## src/rtl/calc_pkg.sv

```systemverilog
// rtl/calc_pkg.sv - opcode, error code and FSM state definitions shared by the calculator driver
package calc_pkg;

  localparam logic [3:0] OP_ADD     = 4'd0;
  localparam logic [3:0] OP_SUB     = 4'd1;
  localparam logic [3:0] OP_MUL     = 4'd2;
  localparam logic [3:0] OP_DIV     = 4'd3;
  localparam logic [3:0] OP_MOD     = 4'd4;
  localparam logic [3:0] OP_AND     = 4'd5;
  localparam logic [3:0] OP_OR      = 4'd6;
  localparam logic [3:0] OP_NAND    = 4'd7;
  localparam logic [3:0] OP_NOR     = 4'd8;
  localparam logic [3:0] OP_XOR     = 4'd9;
  localparam logic [3:0] OP_XNOR    = 4'd10;
  localparam logic [3:0] OP_NOT     = 4'd11;
  localparam logic [3:0] OP_PRESET  = 4'd12;
  localparam logic [3:0] OP_CLEAR   = 4'd13;
  localparam logic [3:0] OP_HOLD    = 4'd14;
  localparam logic [3:0] OP_ILLEGAL = 4'd15;

  localparam logic [1:0] ERR_ILLEGAL = 2'b11;

  typedef enum logic [1:0] {
    IDLE  = 2'd0,
    DRIVE = 2'd1,
    RESP  = 2'd2
  } state_t;

  function automatic logic is_illegal(input logic [3:0] op);
    return op == OP_ILLEGAL;
  endfunction

endpackage

```

## src/rtl/calc_cmd_fifo.sv

```systemverilog
// rtl/calc_cmd_fifo.sv - synchronous show-ahead command FIFO with full/empty flags
module calc_cmd_fifo #(
  parameter int WIDTH = 20,
  parameter int DEPTH = 4
) (
  input  logic             clk,
  input  logic             rst,
  input  logic             push,
  input  logic [WIDTH-1:0] push_data,
  input  logic             pop,
  output logic [WIDTH-1:0] head,
  output logic             full,
  output logic             empty
);

  localparam int AW = $clog2(DEPTH);
  localparam logic [AW:0] FULL_CNT = (AW+1)'(DEPTH);

  logic [WIDTH-1:0] mem [DEPTH];
  logic [AW-1:0]    wr_ptr;
  logic [AW-1:0]    rd_ptr;
  logic [AW:0]      count;
  logic             do_push;
  logic             do_pop;

  assign full    = count == FULL_CNT;
  assign empty   = count == '0;
  assign do_push = push && !full;
  assign do_pop  = pop && !empty;
  assign head    = mem[rd_ptr];

  always_ff @(posedge clk) begin
    if (do_push) begin
      mem[wr_ptr] <= push_data;
    end
  end

  // Pointers are exactly log2(DEPTH) wide, so they wrap naturally.
  always_ff @(posedge clk) begin
    if (rst) begin
      wr_ptr <= '0;
      rd_ptr <= '0;
      count  <= '0;
    end else begin
      if (do_push) wr_ptr <= wr_ptr + 1'b1;
      if (do_pop)  rd_ptr <= rd_ptr + 1'b1;
      case ({do_push, do_pop})
        2'b10:   count <= count + 1'b1;
        2'b01:   count <= count - 1'b1;
        default: count <= count;
      endcase
    end
  end

endmodule

```

## src/rtl/calc_cmd_driver.sv

```systemverilog
// rtl/calc_cmd_driver.sv - queues calculator commands, sequences the ALU port and returns results in order
module calc_cmd_driver
  import calc_pkg::*;
#(
  parameter int DATA_W = 16,
  parameter int RES_W  = 32,
  parameter int LAT    = 2,
  parameter int DEPTH  = 4
) (
  input  logic              clk,
  input  logic              rst,
  input  logic              cmd_valid,
  output logic              cmd_ready,
  input  logic [3:0]        cmd_op,
  input  logic [DATA_W-1:0] cmd_data,
  output logic              rsp_valid,
  input  logic              rsp_ready,
  output logic [3:0]        rsp_op,
  output logic [RES_W-1:0]  rsp_result,
  output logic [1:0]        rsp_err,
  output logic [3:0]        alu_op_code,
  output logic [DATA_W-1:0] alu_input1,
  input  logic [RES_W-1:0]  alu_output1,
  input  logic [1:0]        alu_err_code,
  output logic              busy
);

  localparam int ENTRY_W = 4 + DATA_W;

  state_t              state;
  state_t              state_nxt;
  logic [3:0]          cnt;
  logic                full;
  logic                empty;
  logic                push;
  logic                pop;
  logic [ENTRY_W-1:0]  head;
  logic [3:0]          head_op;
  logic [DATA_W-1:0]   head_data;

  assign {head_op, head_data} = head;
  assign cmd_ready = !full;
  assign push      = cmd_valid && !full;
  // A pop happens whenever the FSM is free to start the next command.
  assign pop       = !empty && (state == IDLE || (state == RESP && rsp_ready));

  calc_cmd_fifo #(
    .WIDTH (ENTRY_W),
    .DEPTH (DEPTH)
  ) u_fifo (
    .clk       (clk),
    .rst       (rst),
    .push      (push),
    .push_data ({cmd_op, cmd_data}),
    .pop       (pop),
    .head      (head),
    .full      (full),
    .empty     (empty)
  );

  always_ff @(posedge clk) begin
    if (rst) state <= IDLE;
    else     state <= state_nxt;
  end

  always_comb begin
    state_nxt = state;
    if (pop) begin
      state_nxt = is_illegal(head_op) ? RESP : DRIVE;
    end else begin
      case (state)
        DRIVE:   if (cnt == '0) state_nxt = RESP;
        RESP:    if (rsp_ready) state_nxt = IDLE;
        default: state_nxt = state;
      endcase
    end
  end

  always_comb begin
    rsp_valid = state == RESP;
    busy      = (state != IDLE) || !empty;
  end

  // Response fields only change on a pop, which in RESP needs rsp_ready, so they hold under backpressure.
  always_ff @(posedge clk) begin
    if (rst) begin
      cnt         <= '0;
      alu_op_code <= OP_HOLD;
      alu_input1  <= '0;
      rsp_op      <= '0;
      rsp_result  <= '0;
      rsp_err     <= '0;
    end else if (pop) begin
      if (is_illegal(head_op)) begin
        rsp_op     <= head_op;
        rsp_result <= '0;
        rsp_err    <= ERR_ILLEGAL;
      end else begin
        alu_op_code <= head_op;
        alu_input1  <= head_data;
        cnt         <= 4'(LAT - 1);
      end
    end else if (state == DRIVE) begin
      if (cnt == '0) begin
        rsp_op      <= alu_op_code;
        rsp_result  <= alu_output1;
        rsp_err     <= alu_err_code;
        alu_op_code <= OP_HOLD;
      end else begin
        cnt <= cnt - 1'b1;
      end
    end
  end

endmodule

```

## config.mk

```make
export PLATFORM = ihp-sg13g2
export DESIGN_NAME = calc_cmd_driver
export DESIGN_NICKNAME = d
export VERILOG_FILES = /design/src/rtl/calc_pkg.sv /design/src/rtl/calc_cmd_fifo.sv /design/src/rtl/calc_cmd_driver.sv
export SDC_FILE = /design/constraint.sdc
export NUM_CORES = 1
export LEC_CHECK = 0
export BUFFER_PORTS_ARGS = -buffer_cell sg13g2_buf_2
export CAP_MARGIN = 15
export CORE_MARGIN = 24
export CORE_UTILIZATION = 55
export DETAILED_ROUTE_END_ITERATION = 12
export GPL_TIMING_DRIVEN = 1
export PLACE_DENSITY = 0.78
export SLEW_MARGIN = 30
export SYNTH_ARGS = -nofsm -noshare
export SYNTH_HDL_FRONTEND = slang
export SYNTH_SLANG_ARGS = --single-unit
```

## constraint.sdc

```tcl
create_clock -name clk -period 1.8 [get_ports clk]
set_input_delay 0.27 -clock clk [delete_from_list [all_inputs] [get_ports clk]]
set_output_delay 0.27 -clock clk [all_outputs]
set_load 0.02 [all_outputs]
```

==> results of run 1 <==
where the power goes:
group / internal [mW] / switching, mW
logic: 1.24 / 1.38
clock network: 2.64 / 1.16
registers: 6.01 / 0.397
metal layers:
metal   part of all wire (%)  wire length [um]  track usage (%)
Metal2                    53             12300             19.9
Metal4                   1.1               266                0
Metal3                    46             10600             12.7
Metal5                     0                 0                0
layout by cell type, fill, tap and decap left out, types with 4 or more instances in the layout:
cell / instances
sg13g2_a22oi_1: 5
sg13g2_tiehi: 153
sg13g2_a21oi_1: 56
sg13g2_buf_1: 44
sg13g2_nor3_1: 8
sg13g2_dfrbpq_1: 153
sg13g2_o21ai_1: 4
sg13g2_buf_2: 127
sg13g2_buf_8: 35
sg13g2_a221oi_1: 7
sg13g2_nor2_1: 24
sg13g2_mux4_1: 20
sg13g2_inv_1: 17
sg13g2_nand2_1: 73
sg13g2_buf_16: 16
sg13g2_mux2_1: 81
sg13g2_nand3_1: 40
sg13g2_xnor2_1: 4
sg13g2_nand2b_1: 4
through the flow:
stage          cells  cell area (um2)  power (mW)  hold WS, ns
6_report         891            16100        12.8       0.0656
3_5_place_dp     835            14600        9.06        0.289
4_1_cts          891            16100        12.9       0.0509
2_1_floorplan    707            13600        8.23        0.277
5_1_grt          891            16100        13.4       0.0504
3_3_place_gp     835            14600        8.96        0.284
logic make-up after synthesis:
family	share of synthesized area (%)
AND/OR/NAND/NOR	10.7
multiplexers	17.9
other	0.0582
flip-flops	60.1
buffers and inverters	4.60
XOR/XNOR	0.582
AO/OA/AOI/OAI	6.05
how the worst max path moves through the flow:
stage / endpoint / cells past startpoint / slack [ns]
global placement: u_fifo.mem[0][3]$_DFFE_PP_ / 7 / 0.36
finish: rsp_result[26]$_SDFFE_PP0P_ / 7 / 0.26
CTS: rsp_err[1]$_SDFFE_PP0P_ / 6 / 0.25
floorplan: rsp_op[0]$_SDFFE_PP0P_ / 9 / 0.51
detailed placement: rsp_result[26]$_SDFFE_PP0P_ / 7 / 0.27
global route: rsp_result[11]$_SDFFE_PP0P_ / 7 / 0.14
cell type report:
type,instances,area [um2]
flip-flops and latches,153,7500
fillers,889,6030
multi-input cells,345,4390
repair buffers,174,1530
clock buffers,49,1500
tie cells,153,1110
inverters,10,54.4
clock inverters,7,38.1
flip-flops by register name, summed over array words and instances, names as in the netlist, named ones only:
name           count
u_fifo.mem        80
rsp_result        32
alu_input1        16
alu_op_code        4
cnt                4
rsp_op             4
u_fifo.count       3
rsp_err            2
state              2
u_fifo.rd_ptr      2
u_fifo.wr_ptr      2
==> impl_results.rst, run 1 <==
.. list-table::
   :header-rows: 1

   * - Metric
     - Value
   * - Clock net sink count
     - 153
   * - Fraction of layout instances using a drive strength above 1
     - 20.3%
   * - Buffers & Inverters on Critical Path
     - 2
   * - Most instantiated library cell after synthesis
     - sg13g2_dfrbpq_1
   * - Row count
     - 39
   * - Cts repair resizes
     - 0
   * - Sequential fraction of the synthesis area
     - 60.1%
   * - Maximum vdd drop
     - 11200 uV
   * - Via count of the first global-routing pass
     - 5344
   * - Utilization after layout
     - 72.8%
   * - Worst max-slew margin expressed relative to the limit
     - 83.1%
   * - DRC violation count after routing
     - 0
   * - Power density relative to cell area
     - 796 nW/um2
   * - Placeable core region
     - 22100 um2
   * - Max-Cap Viols
     - 0
   * - Startpoint-to-endpoint class of the critical path
     - reg2reg
   * - Hold WC Path Type
     - in2reg
   * - Top-level I/O count
     - 119
   * - Maximum buffer depth of the clock tree
     - 3
   * - Violated checks
     - fanout limit
   * - Pins over their fanout limit
     - 1
   * - Clock tree from TritonCTS
     - done
   * - Setup bufs post-CTS
     - 0
   * - Biggest cell delay along the critical path
     - 0.33 ns
   * - Startpoint Class
     - flop
   * - Final worst setup slack
     - 0.261 ns
   * - Post-layout nets
     - 944
   * - CP Capture Type
     - flop
   * - Count of distinct cell types in the synthesized netlist
     - 29
   * - Required time of the worst setup path
     - 2.04 ns
   * - Worst hold path cell count
     - 2
   * - Number of well taps
     - 0
   * - Hold-critical path endpoint
     - rsp_result[20]$_SDFFE_PP0P_
   * - Series of cell instances along the critical path
     - mux4_1 -> and3_1 -> nand3_1 -> buf_8 -> buf_1 -> nand3_1 -> a21oi_1
   * - Worst reg2reg endpoint
     - rsp_result[26]$_SDFFE_PP0P_
   * - Starting DRC count in detailed routing
     - 244
   * - Max Freq
     - 650 MHz
   * - Gp weighted congestion
     - 0.582
   * - Largest delay share family, worst path
     - simple AND/OR/NAND/NOR gates
   * - Worst setup slack for register-to-register paths
     - 0.26 ns
   * - Worst-path cell with the longest stage delay
     - sg13g2_dfrbpq_1
   * - Top cells by area, synth
     - sg13g2_dfrbpq_1 (60%), sg13g2_mux2_1 (12%), sg13g2_mux4_1 (6.1%)
   * - Crit Path Max Fanout
     - 8
   * - CTS Buf Count
     - 49
   * - Final HPWL DP
     - 17.8 mm
   * - Final min period
     - 1.54 ns
   * - Total global-route track usage
     - 7.97%
   * - Post-synthesis register bit count
     - 153
   * - Number of hold violations in the final report
     - 0
   * - Root buffer selected by CTS
     - sg13g2_buf_8
   * - Dominant register cell in the synthesized netlist
     - sg13g2_dfrbpq_1
   * - Synth top cells by count
     - sg13g2_dfrbpq_1 (153), sg13g2_mux2_1 (81), sg13g2_nand2_1 (73)
   * - Outcome
     - finished, violations left
   * - Setup repair after global routing missed its margin
     - false
   * - DIE HEIGHT
     - 199 um
   * - Ys Warns
     - 1
   * - Ant. Diodes
     - 0
   * - Netlist Area Pre-Place
     - 12500 um2
   * - Width of the die
     - 199 um
   * - Hold path startpoint
     - rst
   * - Global route total overflow
     - 0
   * - Final-layout setup total negative slack
     - 0 ns
   * - Cell depth of the worst flop-to-flop path
     - 7
   * - Max Transition Viols Final
     - 0
   * - Clock latency on the worst-skew pair
     - 0.37 ns
   * - Post-placement worst setup slack
     - 0.272 ns
   * - Period Utilization, post-route
     - 85.5%
   * - Global-route wire length before repair
     - 36.2 mm
   * - Transition at the pin with the smallest max-transition slack
     - 0.423 ns
   * - Cell seen most often among critical-path stages
     - sg13g2_nand3_1
   * - Clock edge transition at the registers on the reported setup and hold paths
     - 0.03 ns
   * - Area share of the largest cell type after synthesis
     - 60.1%
   * - Buffers added on ports
     - 118
   * - Pleak
     - 508 nW
   * - Number of H-tree levels
     - 5
   * - Starting density of the core
     - 56.3%
   * - Number of antenna violations at the first check in global routing
     - 0
   * - Post-DR vias/cell
     - 5.51
   * - Synthesis-to-layout area growth
     - 29.4%
   * - Area of the die
     - 39400 um2
   * - Vias
     - 4912
   * - Number of cells produced by synthesis
     - 555
   * - Fin Clk Skew
     - 0.00480 ns
   * - Antenna-violating nets left
     - 0
   * - Arrival time of data at the critical path endpoint
     - 1.78 ns
   * - Cell type contributing the most total cell area after synthesis
     - sg13g2_dfrbpq_1
   * - Number of buffers added to fix hold violations after cts
     - 0
   * - Mean area per synthesized cell
     - 22.5 um2
   * - First-pass iteration count of the detailed router
     - 4
   * - Count of endpoints failing setup in the final report
     - 0
   * - Average detailed-routed wire length per instance
     - 26.0 um
   * - Post-Route WL
     - 23.2 mm
   * - Maximum number of pins on one net before global-route repair
     - 17
No activity file was read; power rests on OpenSTA's default activity.
==> inputs of run 2 (changes only) <==
Settings changed: ABC_AREA set to 1.
==> impl_results.rst, run 2 <==
.. list-table::
   :header-rows: 1

   * - Metric
     - Value
   * - Starting DRC count in detailed routing
     - 254
   * - Count of endpoints failing setup in the final report
     - 0
   * - Placeable core region
     - 22500 um2
   * - First-pass iteration count of the detailed router
     - 4
   * - Row count
     - 39
   * - Gp weighted congestion
     - 0.546
   * - Dominant register cell in the synthesized netlist
     - sg13g2_dfrbpq_1
   * - Cell Count, Final, Fillers Out
     - 1115
   * - Arrival time of data at the critical path endpoint
     - 1.81 ns
   * - Top-level I/O count
     - 119
   * - Worst hold path cell count
     - 3
   * - DRC violation count after routing
     - 0
   * - Launching point of the worst reg2reg path
     - cnt[0]$_SDFFE_PP0P_
   * - Critical Path End
     - rsp_result[22]$_SDFFE_PP0P_
   * - WP depth
     - 9
   * - Post-synthesis register bit count
     - 153
   * - Startpoint Class
     - flop
   * - CTS Buf Count
     - 49
   * - Power density relative to cell area
     - 834 nW/um2
   * - Setup bufs post-CTS
     - 0
   * - Vias
     - 5827
   * - Period Utilization, post-route
     - 87.5%
   * - Pins over their fanout limit
     - 1
   * - Most frequent cells in the layout
     - sg13g2_nand2_1 (191), sg13g2_dfrbpq_1 (153), sg13g2_tiehi (153)
   * - Switching Share
     - 26.0%
   * - Max-Cap Viols
     - 0
   * - Count of distinct cell types in the synthesized netlist
     - 27
   * - Largest delay share family, worst path
     - simple AND/OR/NAND/NOR gates
   * - Fraction of layout instances using a drive strength above 1
     - 17.8%
   * - Via count of the first global-routing pass
     - 6033
   * - Metal2 Use GR
     - 20.4%
   * - Flip-flop count of the largest register after layout
     - 80
   * - Maximum number of pins on one net before global-route repair
     - 17
   * - Cell depth of the worst flop-to-flop path
     - 9
   * - Metal3 global-route usage
     - 13.3%
   * - Number of buffers added to fix hold violations after cts
     - 0
   * - Total global-route track usage
     - 8.26%
   * - GRT busiest layer
     - Metal2
   * - Area of the die
     - 40300 um2
   * - Final HPWL DP
     - 18.7 mm
   * - Clock net sink count
     - 153
   * - Total instance count after detailed placement
     - 1059
   * - Maximum buffer depth of the clock tree
     - 3
   * - Pleak
     - 486 nW
   * - Fin Clk Skew
     - 0.00670 ns
   * - Root buffer selected by CTS
     - sg13g2_buf_8
   * - Average detailed-routed wire length per instance
     - 22.1 um
   * - DIE HEIGHT
     - 201 um
   * - Violated checks
     - fanout limit
   * - Worst-path cell with the longest stage delay
     - sg13g2_nor2b_2
   * - Number of antenna violations at the first check in global routing
     - 0
   * - Max Freq
     - 635 MHz
   * - Outcome
     - finished, violations left
   * - Area share of the largest cell type after synthesis
     - 58.5%
   * - Max Transition Viols Final
     - 0
   * - Width of the die
     - 201 um
   * - Startpoint-to-endpoint class of the critical path
     - reg2reg
   * - Setup repair after global routing missed its margin
     - false
   * - Buffers added on ports
     - 118
   * - Starting density of the core
     - 57.0%
   * - Number of hold violations in the final report
     - 0
   * - Global route total overflow
     - 0
   * - Post-Route WL
     - 24.6 mm
   * - Clock Power Share
     - 27.8%
   * - Power Internal
     - 10.2 mW
   * - Worst reg2reg endpoint
     - rsp_result[22]$_SDFFE_PP0P_
   * - Switching power of the nets
     - 3.57 mW
   * - Post-layout nets
     - 1168
   * - Worst setup slack for register-to-register paths
     - 0.23 ns
   * - Most frequent standard cell in the layout excluding fill and tap cells
     - sg13g2_nand2_1
   * - Clock latency on the worst-skew pair
     - 0.37 ns
   * - Combinational cell fraction of total power
     - 23.2%
   * - Synth top cells by count
     - sg13g2_nand2_1 (191), sg13g2_dfrbpq_1 (153), sg13g2_o21ai_1 (107)
   * - Cts repair resizes
     - 0
   * - Top Registers
     - u_fifo.mem (80), rsp_result (32), alu_input1 (16)
   * - Maximum vdd drop
     - 6740 uV
   * - Most instantiated library cell after synthesis
     - sg13g2_nand2_1
   * - Clock edge transition at the registers on the reported setup and hold paths
     - 0.03 ns
   * - Antenna-violating nets left
     - 0
   * - Buffers & Inverters on Critical Path
     - 3
   * - Biggest register
     - u_fifo.mem
   * - Worst setup path startpoint
     - cnt[0]$_SDFFE_PP0P_
   * - Number of well taps
     - 0
   * - Top cells by area, synth
     - sg13g2_dfrbpq_1 (58%), sg13g2_nand2_1 (11%), sg13g2_o21ai_1 (7.6%)
   * - Ys Warns
     - 1
   * - CP Capture Type
     - flop
   * - Final min period
     - 1.57 ns
   * - Required time of the worst setup path
     - 2.04 ns
   * - Hold WC Path Type
     - in2reg
   * - GR Layer Usage Metal4
     - 0.122%
   * - Worst max-slew margin expressed relative to the limit
     - 86.0%
   * - Cell seen most often among critical-path stages
     - sg13g2_buf_1
   * - Clock tree from TritonCTS
     - done
   * - Post-DR vias/cell
     - 5.23
   * - Sequential fraction of the synthesis area
     - 58.5%
   * - Transition at the pin with the smallest max-transition slack
     - 0.350 ns
   * - Number of cells produced by synthesis
     - 772
   * - Cell type contributing the most total cell area after synthesis
     - sg13g2_dfrbpq_1
   * - Global-route wire length before repair
     - 38.6 mm
   * - Mean area per synthesized cell
     - 16.6 um2
   * - Part of the total power dissipated in sequential elements
     - 49.0%
   * - Number of H-tree levels
     - 5
   * - Biggest cell delay along the critical path
     - 0.21 ns
   * - Netlist Area Pre-Place
     - 12800 um2
   * - Series of cell instances along the critical path
     - or2_1 -> nor2_2 -> nand2_2 -> nor2b_2 -> buf_1 -> buf_1 -> buf_1 -> nand2_1 -> a21oi_1
   * - Ant. Diodes
     - 0
   * - Final-layout setup total negative slack
     - 0 ns
   * - Synthesis-to-layout area growth
     - 28.4%
   * - Crit Path Max Fanout
     - 8
-- run 2: cell types whose count changed after synthesis, moves of 41 or more --
cell            before  now
sg13g2_nand2_1      73  191
sg13g2_o21ai_1       4  107
sg13g2_mux2_1       81   16
sg13g2_a21oi_1      56   97
sg13g2_inv_1        10   54
-- run 2: layer usage --
metal / vias to the layer above / share of wire, % / wire, um
Metal2: 2566 / 52 / 12800
Metal1: 3161 / - / -
Metal5: - / 0.049 / 12
Metal3: 96 / 46 / 11300
Metal4: 4 / 2.0 / 485
-- run 2: worst min path at each step --
stage,start,to,slack [ns]
after CTS,alu_output1[7],rsp_result[7]$_SDFFE_PP0P_,0.06
after global routing,alu_output1[7],rsp_result[7]$_SDFFE_PP0P_,0.05
after global placement,cnt[3]$_SDFFE_PP0P_,cnt[3]$_SDFFE_PP0P_,0.27
after detailed placement,cnt[3]$_SDFFE_PP0P_,cnt[3]$_SDFFE_PP0P_,0.27
final,alu_output1[10],rsp_result[10]$_SDFFE_PP0P_,0.09
after floorplan,cnt[3]$_SDFFE_PP0P_,cnt[3]$_SDFFE_PP0P_,0.25
-- run 2: logic make-up (layout without fill, tap and decap cells) --
logic type	after synthesis	count (layout)	synth area share, %
flops	153	153	58.5
buf+inv	110	301	7.26
mux	16	16	2.26
compound gates	205	205	14.5
xor+xnor	1	1	0.113
simple gates	286	286	17.3
other cells	1	153	0.0566
-- run 2: through the flow --
| stage | power [mW] | cell area (um2) | utilization, % | setup WS, ns | hold WS (ns) |
|---|---|---|---|---|---|
| final | 13.7 | 16500 | 73.2 | 0.225 | 0.0864 |
| after global routing | 14.4 | 16500 | 73.2 | 0.0708 | 0.0535 |
| after CTS | 13.8 | 16500 | 73.2 | 0.240 | 0.0630 |
| after detailed placement | 9.93 | 14900 | 66.3 | 0.234 | 0.271 |
| after global placement | 9.84 | 14900 | 66.3 | 0.261 | 0.268 |
| after floorplan | 9.16 | 13900 | - | 0.653 | 0.254 |
-- run 2: final cells by class --
class                   instances  area [um2]
multi-input cells             508        4390
repair buffers                187        1590
clock inverters                 7        38.1
tie cells                     153        1110
fillers                      1018        6040
inverters                      58         341
flip-flops and latches        153        7500
clock buffers                  49        1500
-- run 2: power by group through the flow --
| stage | clock network, mW | registers (mW) | logic [mW] |
|---|---|---|---|
| after floorplan | 0 | 6.86 | 2.30 |
| after global routing | 4.00 | 6.83 | 3.60 |
| after CTS | 3.84 | 6.73 | 3.20 |
| final | 3.81 | 6.73 | 3.18 |
| after detailed placement | 0 | 6.76 | 3.17 |
| after global placement | 0 | 6.74 | 3.10 |
-- run 2: worst register-to-register path, delay by kind of cell (launching register included) --
kind            cells  stage delay [ns]
buf+inv             3             0.55
simple gates        5             0.61
flops               1             0.19
compound gates      1             0.09
==> inputs of run 3 (changes only) <==
Settings changed: CORE_ASPECT_RATIO set to 1.2, CORE_UTILIZATION 55 to 40, PLACE_DENSITY 0.78 to 0.59.
==> impl_results.rst, run 3 (synthesized netlist as in run 2, its figures left out) <==
.. list-table::
   :header-rows: 1

   * - Metric
     - Value
   * - Outcome
     - finished, violations left
   * - Violated checks
     - fanout limit
   * - Total instance count after detailed placement
     - 1067
   * - Biggest register
     - u_fifo.mem
   * - Post-DR vias/cell
     - 5.17
   * - Total global-route track usage
     - 6.51%
   * - Metal4 wirelength from detailed routing
     - 280 um
   * - Largest delay share family, worst path
     - buffers and inverters
   * - Startpoint-to-endpoint class of the critical path
     - reg2reg
   * - Average detailed-routed wire length per instance
     - 22.1 um
   * - Synthesis-to-layout area growth
     - 28.9%
   * - Max Freq
     - 646 MHz
   * - Hold path startpoint
     - alu_output1[6]
   * - Most frequent standard cell in the layout excluding fill and tap cells
     - sg13g2_nand2_1
   * - Metal2 Routed Length
     - 12.8 mm
   * - Arrival time of data at the critical path endpoint
     - 1.80 ns
   * - Routed length on Metal3
     - 11.7 mm
   * - Post-layout nets
     - 1176
   * - Placeable core region
     - 31500 um2
   * - Hold WC Path Type
     - in2reg
   * - Clock latency on the worst-skew pair
     - 0.37 ns
   * - Most frequent cells in the layout
     - sg13g2_nand2_1 (191), sg13g2_dfrbpq_1 (153), sg13g2_tiehi (153)
   * - Utilization after layout
     - 52.5%
   * - Maximum buffer depth of the clock tree
     - 3
   * - Clock tree from TritonCTS
     - done
   * - WP depth
     - 9
   * - Root buffer selected by CTS
     - sg13g2_buf_8
   * - Buffers added on ports
     - 118
   * - Series of cell instances along the critical path
     - buf_1 -> buf_1 -> buf_1 -> buf_1 -> mux2_1 -> a21oi_1 -> nor2_1 -> a21oi_1 -> nor2_1
   * - Ant. Diodes
     - 0
   * - Number of antenna violations at the first check in global routing
     - 0
   * - Critical Path End
     - alu_input1[8]$_SDFFE_PP0P_
   * - Maximum number of pins on one net before global-route repair
     - 17
   * - Max-Cap Viols
     - 0
   * - Cell seen most often among critical-path stages
     - sg13g2_buf_1
   * - Biggest cell delay along the critical path
     - 0.22 ns
   * - Number of well taps
     - 0
   * - Fin Clk Skew
     - 0.00913 ns
   * - First-pass iteration count of the detailed router
     - 4
   * - Final min period
     - 1.55 ns
   * - Cell depth of the worst flop-to-flop path
     - 9
   * - CP Capture Type
     - flop
   * - Global-route wire length before repair
     - 39.1 mm
   * - Area of the die
     - 51600 um2
   * - Flip-flop count of the largest register after layout
     - 80
   * - Period Utilization, post-route
     - 86.1%
   * - Clock net sink count
     - 153
   * - Number of buffers added to fix hold violations after cts
     - 0
   * - Power density relative to cell area
     - 830 nW/um2
   * - Number of H-tree levels
     - 5
   * - Worst hold path cell count
     - 3
   * - Worst max-slew margin expressed relative to the limit
     - 89.0%
   * - Worst reg2reg endpoint
     - alu_input1[8]$_SDFFE_PP0P_
   * - Required time of the worst setup path
     - 2.05 ns
   * - Crit Path Max Fanout
     - 8
   * - Final HPWL DP
     - 19.4 mm
   * - Width of the die
     - 211 um
   * - Worst-path cell with the longest stage delay
     - sg13g2_dfrbpq_1
   * - CTS Buf Count
     - 49
   * - Starting density of the core
     - 40.8%
   * - Top-level I/O count
     - 119
   * - Post-Route WL
     - 24.8 mm
   * - Setup repair after global routing missed its margin
     - false
   * - Total placed instance area
     - 15000 um2
   * - Top Registers
     - u_fifo.mem (80), rsp_result (32), alu_input1 (16)
   * - Startpoint Class
     - flop
   * - Row count
     - 51
   * - Antenna-violating nets left
     - 0
   * - Global route total overflow
     - 0
   * - Sum of internal, switching and leakage power
     - 13.7 mW
   * - Cell Count, Final, Fillers Out
     - 1123
   * - Via count of the first global-routing pass
     - 6189
   * - Pins over their fanout limit
     - 1
   * - Cts repair resizes
     - 0
   * - DRC violation count after routing
     - 0
   * - Count of endpoints failing setup in the final report
     - 0
   * - Max Transition Viols Final
     - 0
   * - Gp weighted congestion
     - 0.565
   * - Clock edge transition at the registers on the reported setup and hold paths
     - 0.03 ns
   * - Vias
     - 5811
   * - Pleak
     - 1020 nW
   * - Cell area after layout
     - 16500 um2
   * - Worst setup slack for register-to-register paths
     - 0.25 ns
   * - DIE HEIGHT
     - 244 um
   * - Number of hold violations in the final report
     - 0
   * - Starting DRC count in detailed routing
     - 202
   * - Maximum vdd drop
     - 28100 uV
   * - Fraction of layout instances using a drive strength above 1
     - 17.9%
   * - Setup bufs post-CTS
     - 0
   * - Transition at the pin with the smallest max-transition slack
     - 0.277 ns
   * - Final-layout setup total negative slack
     - 0 ns
   * - Buffers & Inverters on Critical Path
     - 4
## run 3: where the power goes
part	switching (mW)	internal [mW]	total (mW)
Clock	1.16	2.64	3.80
Combinational	1.95	1.24	3.19
Sequential	0.431	6.30	6.73
## run 3: cell type report
cell class / count / area [um2]
Tie cell: 153 / 1110
Clock inverter: 7 / 38.1
Fill cell: 1822 / 14900
Timing Repair Buffer: 195 / 1650
Inverter: 58 / 341
Clock buffer: 49 / 1500
Multi-Input combinational cell: 508 / 4390
Sequential cell: 153 / 7500
## run 3: stage by stage
step,hold WS [ns],setup WS (ns)
global route,0.0407,0.0688
finish,0.0806,0.251
CTS,0.0422,0.260
floorplan,0.254,0.653
detailed placement,0.269,0.256
global placement,0.267,0.266
## run 3: worst min path at each step
stage	slack [ns]	endpoint
6_report	0.08	rsp_result[6]$_SDFFE_PP0P_
5_1_grt	0.04	rsp_result[1]$_SDFFE_PP0P_
4_1_cts	0.04	rsp_result[6]$_SDFFE_PP0P_
3_5_place_dp	0.27	cnt[3]$_SDFFE_PP0P_
3_3_place_gp	0.27	cnt[3]$_SDFFE_PP0P_
2_1_floorplan	0.25	cnt[3]$_SDFFE_PP0P_
## run 3: worst min-delay path, delay by kind of cell
kind | cells | cell delay [ns]
and+or+nand+nor | 1 | 0.03
buffers and inverters | 1 | 0.06
AOI/OAI and AO/OA | 1 | 0.05
## run 3: layer usage
layer	vias to the layer above	part of all wire [%]	GRT usage, %
Metal2	2575	52	15.4
Metal3	52	47	11.1
Metal4	0	1.1	0
Metal1	3184	-	-
Metal5	-	0	0
